[src/rtl/riscv_pkg.sv]
// Shared definitions for the multicycle RISC-V fetch path: default widths,
// the canonical NOP encoding and the {pc, word} prefetch entry layout.
package riscv_pkg;

  localparam int XLEN_DEF = 32;
  localparam int PC_W_DEF = 32;

  localparam logic [XLEN_DEF-1:0] NOP = 32'h0000_0013;

  typedef struct packed {
    logic [PC_W_DEF-1:0] pc;
    logic [XLEN_DEF-1:0] word;
  } fetch_entry_t;

  // Width of a packed {pc, word} queue entry for arbitrary widths.
  function automatic int entry_width(input int pc_w, input int xlen);
    return pc_w + xlen;
  endfunction

endpackage

[src/rtl/ifb_fifo.sv]
// Prefetch queue storage for instr_fetch_buffer: DEPTH-entry circular buffer
// with wrapping rd/wr pointers, an occupancy counter and a synchronous clear.
module ifb_fifo #(
  parameter int W     = 64,
  parameter int DEPTH = 4,
  localparam int AW   = $clog2(DEPTH),
  localparam int CW   = $clog2(DEPTH + 1)
) (
  input  logic          clk,
  input  logic          rst,
  input  logic          clear_i,
  input  logic          push_i,
  input  logic          pop_i,
  input  logic [W-1:0]  wdata_i,
  output logic [W-1:0]  rdata_o,
  output logic [CW-1:0] count_o,
  output logic          empty_o,
  output logic          full_o
);

  logic [W-1:0]  mem_q [DEPTH];
  logic [AW-1:0] rd_ptr_q, rd_ptr_d;
  logic [AW-1:0] wr_ptr_q, wr_ptr_d;
  logic [CW-1:0] count_q, count_d;

  // The owner never pushes into a full queue without popping, nor pops an
  // empty one; full/empty therefore come from the count alone.
  always_comb begin
    rd_ptr_d = rd_ptr_q;
    wr_ptr_d = wr_ptr_q;
    count_d  = count_q;
    if (clear_i) begin
      rd_ptr_d = '0;
      wr_ptr_d = '0;
      count_d  = '0;
    end else begin
      if (push_i) wr_ptr_d = wr_ptr_q + AW'(1);
      if (pop_i)  rd_ptr_d = rd_ptr_q + AW'(1);
      case ({push_i, pop_i})
        2'b10:   count_d = count_q + CW'(1);
        2'b01:   count_d = count_q - CW'(1);
        default: count_d = count_q;
      endcase
    end
  end

  always_ff @(posedge clk or posedge rst) begin
    if (rst) begin
      rd_ptr_q <= '0;
      wr_ptr_q <= '0;
      count_q  <= '0;
    end else begin
      rd_ptr_q <= rd_ptr_d;
      wr_ptr_q <= wr_ptr_d;
      count_q  <= count_d;
    end
  end

  always_ff @(posedge clk) begin
    if (push_i && !clear_i) mem_q[wr_ptr_q] <= wdata_i;
  end

  assign rdata_o = mem_q[rd_ptr_q];
  assign count_o = count_q;
  assign empty_o = (count_q == '0);
  assign full_o  = (count_q == CW'(DEPTH));

endmodule

[src/rtl/instr_fetch_buffer.sv]
// Instruction fetch buffer: prefetch queue between instruction memory and
// decode, plus the architectural instruction register loaded by IRWrite.
module instr_fetch_buffer
  import riscv_pkg::*;
#(
  parameter int XLEN  = XLEN_DEF,
  parameter int PC_W  = PC_W_DEF,
  parameter int DEPTH = 4
) (
  input  logic                       clk,
  input  logic                       reset,
  input  logic [XLEN-1:0]            MemData,
  input  logic [PC_W-1:0]            mem_pc,
  input  logic                       mem_valid,
  output logic                       mem_ready,
  input  logic                       IRWrite,
  input  logic                       flush,
  output logic [XLEN-1:0]            inst,
  output logic [PC_W-1:0]            inst_pc,
  output logic                       inst_valid,
  output logic [$clog2(DEPTH+1)-1:0] count,
  output logic                       empty,
  output logic                       full
);

  localparam int EW = entry_width(PC_W, XLEN);

  logic [XLEN-1:0] inst_q, inst_d;
  logic [PC_W-1:0] inst_pc_q, inst_pc_d;
  logic            inst_valid_q, inst_valid_d;

  logic [EW-1:0]   head;
  logic            q_empty, q_full;
  logic            pop, push, bypass;

  // Handshake: a word transfers on a cycle where mem_valid && mem_ready are
  // both high; a word offered while mem_ready is low is not taken, so the
  // memory side keeps it asserted. Flush blocks acceptance outright, and a
  // full queue still accepts when decode pops the head in the same cycle.
  assign mem_ready = !flush && (!q_full || (IRWrite && !q_empty));
  assign pop       = !flush && IRWrite && !q_empty;
  assign bypass    = !flush && IRWrite && q_empty && mem_valid;
  assign push      = mem_valid && mem_ready && !bypass;

  ifb_fifo #(
    .W     (EW),
    .DEPTH (DEPTH)
  ) u_fifo (
    .clk     (clk),
    .rst     (reset),
    .clear_i (flush),
    .push_i  (push),
    .pop_i   (pop),
    .wdata_i ({mem_pc, MemData}),
    .rdata_o (head),
    .count_o (count),
    .empty_o (q_empty),
    .full_o  (q_full)
  );

  // Flush drops the valid flag but leaves inst/inst_pc visible for debug.
  always_comb begin
    inst_d       = inst_q;
    inst_pc_d    = inst_pc_q;
    inst_valid_d = inst_valid_q;
    if (flush) begin
      inst_valid_d = 1'b0;
    end else if (IRWrite) begin
      if (!q_empty) begin
        inst_d       = head[XLEN-1:0];
        inst_pc_d    = head[EW-1:XLEN];
        inst_valid_d = 1'b1;
      end else if (mem_valid) begin
        inst_d       = MemData;
        inst_pc_d    = mem_pc;
        inst_valid_d = 1'b1;
      end else begin
        inst_valid_d = 1'b0;
      end
    end
  end

  always_ff @(posedge clk or posedge reset) begin
    if (reset) begin
      inst_q       <= '0;
      inst_pc_q    <= '0;
      inst_valid_q <= 1'b0;
    end else begin
      inst_q       <= inst_d;
      inst_pc_q    <= inst_pc_d;
      inst_valid_q <= inst_valid_d;
    end
  end

  assign inst       = inst_q;
  assign inst_pc    = inst_pc_q;
  assign inst_valid = inst_valid_q;
  assign empty      = q_empty;
  assign full       = q_full;

endmodule

[config.mk]
export PLATFORM = asap7
export DESIGN_NAME = instr_fetch_buffer
export DESIGN_NICKNAME = d
export VERILOG_FILES = /design/src/rtl/riscv_pkg.sv /design/src/rtl/ifb_fifo.sv /design/src/rtl/instr_fetch_buffer.sv
export SDC_FILE = /design/constraint.sdc
export NUM_CORES = 1
export LEC_CHECK = 0
export BUFFER_PORTS_ARGS = -buffer_cell BUFx2_ASAP7_75t_R
export CAP_MARGIN = 20
export CORE_UTILIZATION = 65
export CORNER = BC
export CTS_CLUSTER_DIAMETER = 25
export DETAILED_ROUTE_END_ITERATION = 10
export GPL_ROUTABILITY_DRIVEN = 0
export PLACE_DENSITY = 0.92
export SYNTH_ARGS = -nofsm -noshare
export SYNTH_HDL_FRONTEND = slang
export SYNTH_SLANG_ARGS = --single-unit
[constraint.sdc]
# times in ps, capacitances in fF
create_clock -name clk -period 581 [get_ports clk]
set_input_delay 29.05 -clock clk [delete_from_list [all_inputs] [get_ports clk]]
set_output_delay 29.05 -clock clk [all_outputs]
set_load 0.5 [all_outputs]
==> results.ini, run 1 <==
[clocking]
cts_made_buffers=37
root_buffer=BUFx4
htree_levels=2
clkTransAtPathRegs_ps=12
clk_latency_ps=71
cts_tree=built
clk_path_buf_depth=3
cts_setup_buffers=0
clkSinkCount=328

[sta]
worst_pin_slew_ps=242
finalCritPeriodShare_pct=70.3
max-slew-margin-rel_pct=24.3
slew_viol_final=0
fin_setup_tns_ps=0
period_minus_slack_ps=408
fmax_ghz=2.45
hold_viol_final=0
fin_skew_ps=5.00
setup-violations-final=0
rsz0062_at_grt=no

[setup_path]
path_class=flip-flop to flip-flop
cp-end-kind=flip-flop
cp_max_fo=65
crit_path_start_kind=flip-flop
crit_arrival_ps=467
required_ps=640

[synthesis]
syn_area_sq_um=231
netlist.area_leader.share_pct=32.3
synth.most_common_cell=INVx1
async_reset_ff_share_pct=22.0
netlist_top_cells_area=DFFHQNx1 32%, DFFASRHQNx1 12%, OA211x2 6.7%
synth_warnings=1
synthDistinctLibCells=29
ys.flop_type=DFFHQNx1
synthCells=1825
ys_ff_latch=328
synth_top_cell_by_area=DFFHQNx1
yosysSeqAreaShare_pct=44.1
syn_avg_cell_area_sq_um=0.127
ys_top_cells_by_count=332 x INVx1, 256 x DFFHQNx1, 150 x AO21x2

[route]
wl_per_cell_um=2.17
drc_errors=0
wirelength_um=5060
vias_per_cell=7.57
num_vias=17600
drtIter0Drc=577
drt-pass1-iter-count=6
ant_nets=0

[finish]
drive_above_1_share_pct=37.3
seq_area_sq_um=102
syn_to_final_growth_pct=13.1
layout.filler_cells=1510
multi_input_area_sq_um=99.8
diodes=0
layout.cells.non_filler=2329
nets=2231

[die]
die_h_um=20.8
die_w_um=20.8
dieArea_sq_um=435
start_util_pct=66.0
ios=140
core_sq_um=350
fp-row-count=69

[power]
p_per_area_nw_per_um2=10600
p_leak_nw=148
vdd_drop_max_uv=2860

[run_status]
status=finished, final reports clean

[flow_run]
max-cap-violations=0

[global_routing]
grt_use_total_pct=13.8
grt_pass1_vias=16500
overflow=0
grt_pass1_wl_um=8000
grt_max_degree=90

[placement]
hpwl_um=2720
port_buffers=139
place_inst=2032

[hold_path]
holdCritPathClass=input port to flip-flop

## path summary, 6_finish.rpt
kind / start / end / slack, ps / cells past startpoint
min in group asynchronous: reset / inst_pc[14] / 5 / 5
min: MemData[9] / u_fifo.mem_q[3][9] / 2 / 4
max: u_fifo.count_o[2] / u_fifo.mem_q[0][42] / 173 / 4
min reg2reg: u_fifo.mem_q[1][57] / u_fifo.mem_q[1][57] / 45 / 2
max in group asynchronous: reset / inst[11] / 518 / 5
max reg2reg: u_fifo.count_o[2] / u_fifo.mem_q[0][42] / 173 / 4
## per-layer routing
layer  up-vias  wire (um)  GRT usage (%)
M7           -          0              0
M6           0          0              0
M5           0        135           2.62
M3        1437       2680           31.1
M1        6668          -              -
M2        9361       1580           30.5
M4         167        662           2.52
## placed cells by master (no fill, tap or decap), types with 2 or more instances in the layout
cell         instances
BUFx4                8
AO22x1              64
DFFASRHQNx1         72
BUFx8               34
NAND2x2              2
AND3x2               2
INVx2                3
AO21x2             150
OR3x1               69
AOI21x1              2
DFFHQNx1           256
BUFx6f               3
NAND3x2              2
BUFx4f               4
BUFx2              387
AND3x1             130
INVx1              330
NOR2x1              67
TIEHIx1             72
AND4x1              65
BUFx3               14
OA21x2              68
AND2x2               2
NOR3x1               2
OA211x2            133
NAND2x1            132
AO21x1             110
## final cells by class
cell class	count	area share, %
Tap cell	138	1.54
Timing Repair Buffer	385	11.0
Clock inverter	1	0.0279
Multi-Input combinational cell	1005	38.2
Tie cell	72	1.21
Clock buffer	67	3.42
Sequential cell	328	39.0
Inverter	333	5.59
## per-stage QoR
stage / utilization [%] / hold WS, ps / total power, mW / cell area, sq um / setup WS [ps]
after floorplan: - / 24.4 / 1.96 / 234 / 385
after global placement: 67.2 / 40.7 / 2.06 / 235 / 205
after detailed placement: 67.2 / 41.0 / 2.07 / 235 / 202
after CTS: 74.5 / 0.739 / 2.77 / 261 / 177
after global routing: 74.6 / 0.480 / 2.85 / 261 / 161
final: 74.6 / 2.22 / 2.78 / 261 / 173
## sequential cells by signal (all words and copies together), names as in the netlist
signal / flops
inst_pc: 32
u_fifo.wr_ptr_q: 2
u_fifo.count_o: 3
u_fifo.mem_q: 256
inst_valid: 1
inst: 32
u_fifo.rd_ptr_q: 2
## worst max-delay path: stages, from the launching register on
cell and delay (ps):
DFFASRHQNx1 68, XOR2x1 30, OA211x2 80, NAND3x2 129
AO21x2 36
## where the power goes
group          switching [mW]  leakage [nW]  internal [mW]
registers               0.126          47.4           1.21
clock network           0.299          7.28          0.368
logic                   0.342          93.2          0.433
## kinds of logic after synthesis
logic type | after synthesis | synth area share, %
compound gates | 527 | 24.3
xor+xnor | 4 | 0.290
buf+inv | 491 | 12.6
flops | 328 | 44.1
other cells | 1 | 0.0189
simple gates | 474 | 18.7
## what timing repair did
action	CTS	global route
hold endpoints to repair	344	0
hold buffers	228	0
gates resized for setup	0	0
Power figures use the tool's default switching activity.
==> run 2, diff against run 1 <==
ABC_AREA = 1   (was default)
CORE_UTILIZATION = 55   (was 65)
PLACE_DENSITY = 0.84   (was 0.92)
clock period = 355 ps   (was 581 ps; I/O delays follow)
==> results.ini, run 2 <==
[global_routing]
grt_pass1_vias=17200  ; +4.2%
overflow=0  ; unchanged
grt_pass1_wl_um=8350  ; +4.4%
grt_max_degree=194  ; +120%
grt_use_total_pct=12.3  ; -1.6 points

[sta]
fmax_ghz=2.75  ; +12%
rsz0062_at_grt=no
finalCritPeriodShare_pct=102  ; +32 points
setup-violations-final=12  ; +12
max-slew-margin-rel_pct=-41.5  ; -66 points
fin_ws_ps=-8.32  ; -181 ps
hold_viol_final=0  ; unchanged
period_minus_slack_ps=363  ; -44.9 ps
whs_ps=6.00  ; +3.78 ps
slew_viol_final=98  ; +98
fin_skew_ps=5.46  ; +0.462 ps
worst_pin_slew_ps=453  ; +211 ps

[finish]
syn_to_final_growth_pct=21.4
nets=2442  ; +9.5%
drive_above_1_share_pct=33.2  ; -4.1 points
layout.filler_cells=1873  ; +24%
regMostFlops=u_fifo.mem_q
diodes=0  ; unchanged
largest_reg_flops=256  ; unchanged
layout_commonest_cell=BUFx2
layout.cells.non_filler=2554  ; +9.7%
mostFrequentLayoutCells=553 x BUFx2, 326 x OAI21x1, 267 x INVx1

[clocking]
htree_levels=2  ; unchanged
clkTransAtPathRegs_ps=12  ; about the same
clkSinkCount=328  ; unchanged
root_buffer=BUFx4
cts_made_buffers=38  ; +2.7%
clk_path_buf_depth=3  ; unchanged
cts_tree=built
clk_latency_ps=74  ; +3 ps
cts_resized=0  ; unchanged

[die]
die_w_um=22.7  ; +8.8%
die_h_um=22.7  ; +8.8%
fp-row-count=76  ; +10%
dieArea_sq_um=515  ; +18%
ios=140  ; unchanged
start_util_pct=55.6  ; -10 points
core_sq_um=423  ; +21%

[synthesis]
synthDistinctLibCells=23  ; -21%
synthCells=1823  ; -0.11%
syn_area_sq_um=235  ; +1.9%
synth_warnings=1  ; unchanged
async_reset_ff_share_pct=22.0  ; unchanged
ys.flop_type=DFFHQNx1
ys_top_cells_by_count=326 x OAI21x1, 271 x INVx1, 256 x DFFHQNx1
yosysSeqAreaShare_pct=43.3  ; -0.83 points
syn_avg_cell_area_sq_um=0.129  ; +2.0%
netlist.area_leader.share_pct=31.7  ; -0.61 points
ys_ff_latch=328  ; unchanged
synth_top_cell_by_area=DFFHQNx1
synth.most_common_cell=OAI21x1
netlist_top_cells_area=DFFHQNx1 32%, OAI21x1 16%, DFFASRHQNx1 12%

[setup_path]
cp_max_fo=193  ; +200%
rr_endpoint=inst_pc[23]
ff2ff_path_depth=6  ; +2
crit_arrival_ps=421  ; -46 ps
r2r_slack_ps=-8  ; -181 ps
r2r_start=u_fifo.rd_ptr_q[0]
worstSetupStartpoint=u_fifo.rd_ptr_q[0]
crit_path_start_kind=flip-flop
cp-end-kind=flip-flop
endpoint=inst_pc[23]
path_class=flip-flop to flip-flop
required_ps=413  ; -227 ps

[placement]
place_inst=2090  ; +2.9%
port_buffers=139  ; unchanged
hpwl_um=2940  ; +7.9%

[route]
vias_per_cell=7.01  ; -7.4%
drc_errors=0  ; unchanged
ant_nets=0  ; unchanged
drt-pass1-iter-count=4  ; -2
dr_wl_m3_um=2760  ; +3.0%
wl_m2_um=1730  ; +9.2%
wl_per_cell_um=2.02  ; -7.1%
m4WireLength_um=511  ; -23%
wirelength_um=5160  ; +1.9%
drtIter0Drc=339  ; -41%
num_vias=17900  ; +1.5%

[run_status]
status=finished with violations
violations=max-slew violations, negative setup slack

[power]
vdd_drop_max_uv=7590  ; +170%
p_per_area_nw_per_um2=23400  ; +120%
p_leak_nw=160  ; +8.1%
totalPowerFinal_mw=6.68  ; +140%

[hold_path]
min_path_cells=7  ; +3
holdCritPathClass=input port to flip-flop

[flow_run]
max-cap-violations=0  ; unchanged

[run 2: changes by cell type after synthesis, sizes merged, moves of 65 or more]
cell   before  now
AND4       65    0
OAI21       0  326
OR3        69    0
AND3      132   62
OA211     133    0
NAND2     134  207
[run 2: power by group]
part	switching [mW]	leakage, nW	internal, mW
Clock	0.498	7.59	0.629
Sequential	0.399	47.3	2.44
Combinational	1.32	105	1.39
[run 2: cells by family after synthesis]
kind of cell	count (synthesis)	synth area share, %
other cells	1	0.0186
buf+inv	415	9.93
simple gates	351	13.2
compound gates	728	33.5
flops	328	43.3
[run 2: cell type report]
| cell class | instances | area (sq um) | area share, % |
|---|---|---|---|
| clock buffers | 69 | 9.35 | 3.27 |
| multi-input cells | 1079 | 110 | 38.6 |
| well taps | 152 | 4.43 | 1.55 |
| flip-flops and latches | 328 | 102 | 35.7 |
| repair buffers | 580 | 44.6 | 15.6 |
| inverters | 274 | 12.1 | 4.24 |
| tie cells | 72 | 3.15 | 1.10 |
[run 2: how the worst min path moves through the flow]
| stage | from | end | slack (ps) |
|---|---|---|---|
| global route | mem_valid | u_fifo.count_o[2] | 2 |
| CTS | mem_valid | u_fifo.count_o[2] | 1 |
| finish | mem_valid | u_fifo.count_o[2] | 6 |
| global placement | reset | inst_pc[13] | 36 |
| detailed placement | reset | inst_pc[13] | 36 |
| floorplan | MemData[20] | inst[20] | 20 |
[run 2: worst max-delay path: stages, from the launching register on]
cell	delay [ps]
DFFASRHQNx1	52
BUFx24	32
AO21x1	63
AO21x1	18
AND3x1	14
OAI22x1	10
BUFx2	16
[run 2: repair_timing]
action,4_1_cts,5_1_grt
setup buffers,0,0
hold endpoints to repair,350,0
hold buffers,395,0
[run 2: stage by stage]
step	setup slack, ps	setup TNS [ps]	cell area, sq um	utilization, %
global route	47.6	0	286	67.5
CTS	64.2	0	286	67.5
finish	-8.32	-53.6	286	67.5
detailed placement	70.5	0	248	58.5
global placement	74.5	0	248	58.5
floorplan	129	0	239	-
[run 2: layer usage]
layer / track usage [%] / up-vias / part of all wire, %
M1: - / 6964 / -
M2: 26.3 / 9726 / 34
M3: 27.6 / 1052 / 53
M4: 2.57 / 159 / 9.9
M5: 2.74 / 0 / 3.1
M6: 0 / 0 / 0
M7: 0 / - / 0
==> run 3, diff against run 2 <==
CORE_UTILIZATION = 61   (was 55)
PLACE_DENSITY = 0.88   (was 0.84)
clock period = 410 ps   (was 355 ps; I/O delays follow)
==> results.ini, run 3 (same netlist as run 2, synthesis figures left out) <==
[finish]
diodes=0  ; unchanged
fin_area_sq_um=276  ; -3.6%
largest_reg_flops=256  ; unchanged
layout.filler_cells=1697  ; -9.4%
mostFrequentLayoutCells=430 x BUFx2, 326 x OAI21x1, 267 x INVx1
seq_area_sq_um=102  ; unchanged
syn_to_final_growth_pct=17.1
multi_input_area_sq_um=110  ; unchanged
layout.cells.non_filler=2415  ; -5.4%
nets=2311  ; -5.4%
drive_above_1_share_pct=29.3  ; -3.9 points
layout_commonest_cell=BUFx2
regMostFlops=u_fifo.mem_q

[power]
p_int_mw=3.78  ; -15%
swShare_pct=33.2  ; about the same
p_leak_nw=152  ; -4.6%
clkPwrFrac_pct=17.8  ; +0.9 points
switching_power_mw=1.88  ; -15%
p_seq_share_pct=43.4  ; +0.9 points
totalPowerFinal_mw=5.66  ; -15%
vdd_drop_max_uv=5830  ; -23%
combPwrFrac_pct=38.7  ; -1.9 points
p_per_area_nw_per_um2=20500  ; -12%

[clocking]
root_buffer=BUFx4
cts_resized=0  ; unchanged
clk_latency_ps=71  ; -3 ps
cts_hold_buf=274  ; -31%
htree_levels=2  ; unchanged
cts_tree=built
clk_path_buf_depth=3  ; unchanged
cts_setup_buffers=0  ; unchanged
clkTransAtPathRegs_ps=13  ; about the same
cts_made_buffers=38  ; unchanged
clkSinkCount=328  ; unchanged

[die]
fp-row-count=72  ; -5.3%
die_w_um=21.6  ; -4.6%
core_sq_um=381  ; -10%
ios=140  ; unchanged
start_util_pct=61.8  ; +6.2 points
die_h_um=21.6  ; -4.6%
dieArea_sq_um=468  ; -9.0%

[sta]
rsz0062_at_grt=no
fmax_ghz=3.25  ; +18%
fin_setup_tns_ps=0  ; +53.6 ps
setup-violations-final=0  ; -12
max-slew-margin-rel_pct=10.1  ; +52 points
hold_viol_final=0  ; unchanged
slew_viol_final=0  ; -100%
fin_ws_ps=102  ; +111 ps
period_minus_slack_ps=308  ; -55.7 ps
fin_skew_ps=4.46  ; -1.00 ps
worst_pin_slew_ps=288  ; -165 ps
finalCritPeriodShare_pct=75.0  ; -27 points

[flow_run]
max-cap-violations=0  ; unchanged

[setup_path]
crit_arrival_ps=370  ; -52 ps
required_ps=472  ; +59 ps
cp_max_fo=39  ; -80%
cp_num_buf_inv=1  ; -1
path_class=flip-flop to flip-flop
cp-end-kind=flip-flop
critPathTopFamily=simple AND/OR/NAND/NOR gates
cp_slowest_cell=DFFASRHQNx1
crit_path_start_kind=flip-flop
slowest_delay_ps=58  ; -5 ps
cp_cell_sequence=NAND2x2, NOR2x2, AO21x1, NOR2x2, NAND2x2, BUFx3, NAND2x1, OA21x2

[placement]
port_buffers=139  ; unchanged
place_inst=2072  ; -0.86%
placed_area_sq_um=246  ; -0.78%
hpwl_um=2880  ; -1.9%
place_ws_ps=111  ; +40.4 ps

[run_status]
status=finished, final reports clean

[global_routing]
grt_use_total_pct=12.8  ; +0.51 points
grt_pass1_wl_um=7940  ; -4.9%
overflow=0  ; unchanged
grt_max_degree=102  ; -47%
grt_pass1_vias=16500  ; -4.1%

[route]
ant_nets=0  ; unchanged
drt-pass1-iter-count=4  ; unchanged
wl_per_cell_um=2.04  ; +0.94%
drc_errors=0  ; unchanged
vias_per_cell=7.19  ; +2.6%
drtIter0Drc=285  ; -16%
wirelength_um=4920  ; -4.6%
num_vias=17400  ; -2.9%

[hold_path]
holdCritPathClass=input port to async pin

-- run 3: changes by cell type in the layout (fill, tap and decap cells not counted) --
cell    before  now
INVx3        3    4
BUFx12       0    1
BUFx3       22   21
BUFx8       38   37
BUFx2      553  430
BUFx6f      23   15
-- run 3: path summary, 6_finish.rpt --
path | cells after the start | from | to | slack, ps
worst max-delay path | 8 | u_fifo.count_o[0] | u_fifo.mem_q[1][24] | 102
max in group asynchronous | 6 | reset | inst[23] | 336
worst min-delay path | 5 | reset | inst_pc[24] | 3
worst max register to register | 8 | u_fifo.count_o[0] | u_fifo.mem_q[1][24] | 102
worst min register to register | 1 | inst_pc[13] | inst_pc[13] | 40
min in group clk | 5 | mem_pc[12] | u_fifo.mem_q[0][44] | 4
-- run 3: cell type report --
| type | count | area share (%) |
|---|---|---|
| Sequential cell | 328 | 37.0 |
| Inverter | 274 | 4.40 |
| Multi-Input combinational cell | 1079 | 40.0 |
| Clock buffer | 68 | 3.52 |
| Tap cell | 144 | 1.52 |
| Tie cell | 72 | 1.14 |
| Timing Repair Buffer | 449 | 12.4 |
| Clock inverter | 1 | 0.0265 |
-- run 3: metrics by stage --
step / utilization [%] / hold WS, ps
2_1_floorplan: - / 23.0
3_3_place_gp: 64.5 / 38.9
5_1_grt: 72.3 / 0.559
4_1_cts: 72.3 / 1.05
6_report: 72.3 / 2.51
3_5_place_dp: 64.5 / 38.8
-- run 3: worst register-to-register path: cells and delay by family (launching register included) --
family	cells	stage delay [ps]
AO/OA/AOI/OAI	2	41
buffers and inverters	1	65
flip-flops	1	58
AND/OR/NAND/NOR	5	135
-- run 3: per-layer routing --
metal	vias to the layer above	wire, um	global-route usage (%)	part of all wire (%)
M2	9433	1670	29.0	34
M4	140	531	2.30	11
M7	-	0	0	0
M6	0	0	0	0
M1	6702	-	-	-
M3	1099	2600	28.2	53
M5	0	120	2.28	2.4
-- run 3: power groups by stage --
stage	logic, mW	registers (mW)	clock network, mW
2_1_floorplan	1.78	2.45	0
3_3_place_gp	2.03	2.48	0
3_5_place_dp	2.07	2.49	0
4_1_cts	2.17	2.45	1.01
6_report	2.19	2.46	1.01
5_1_grt	2.29	2.48	1.04
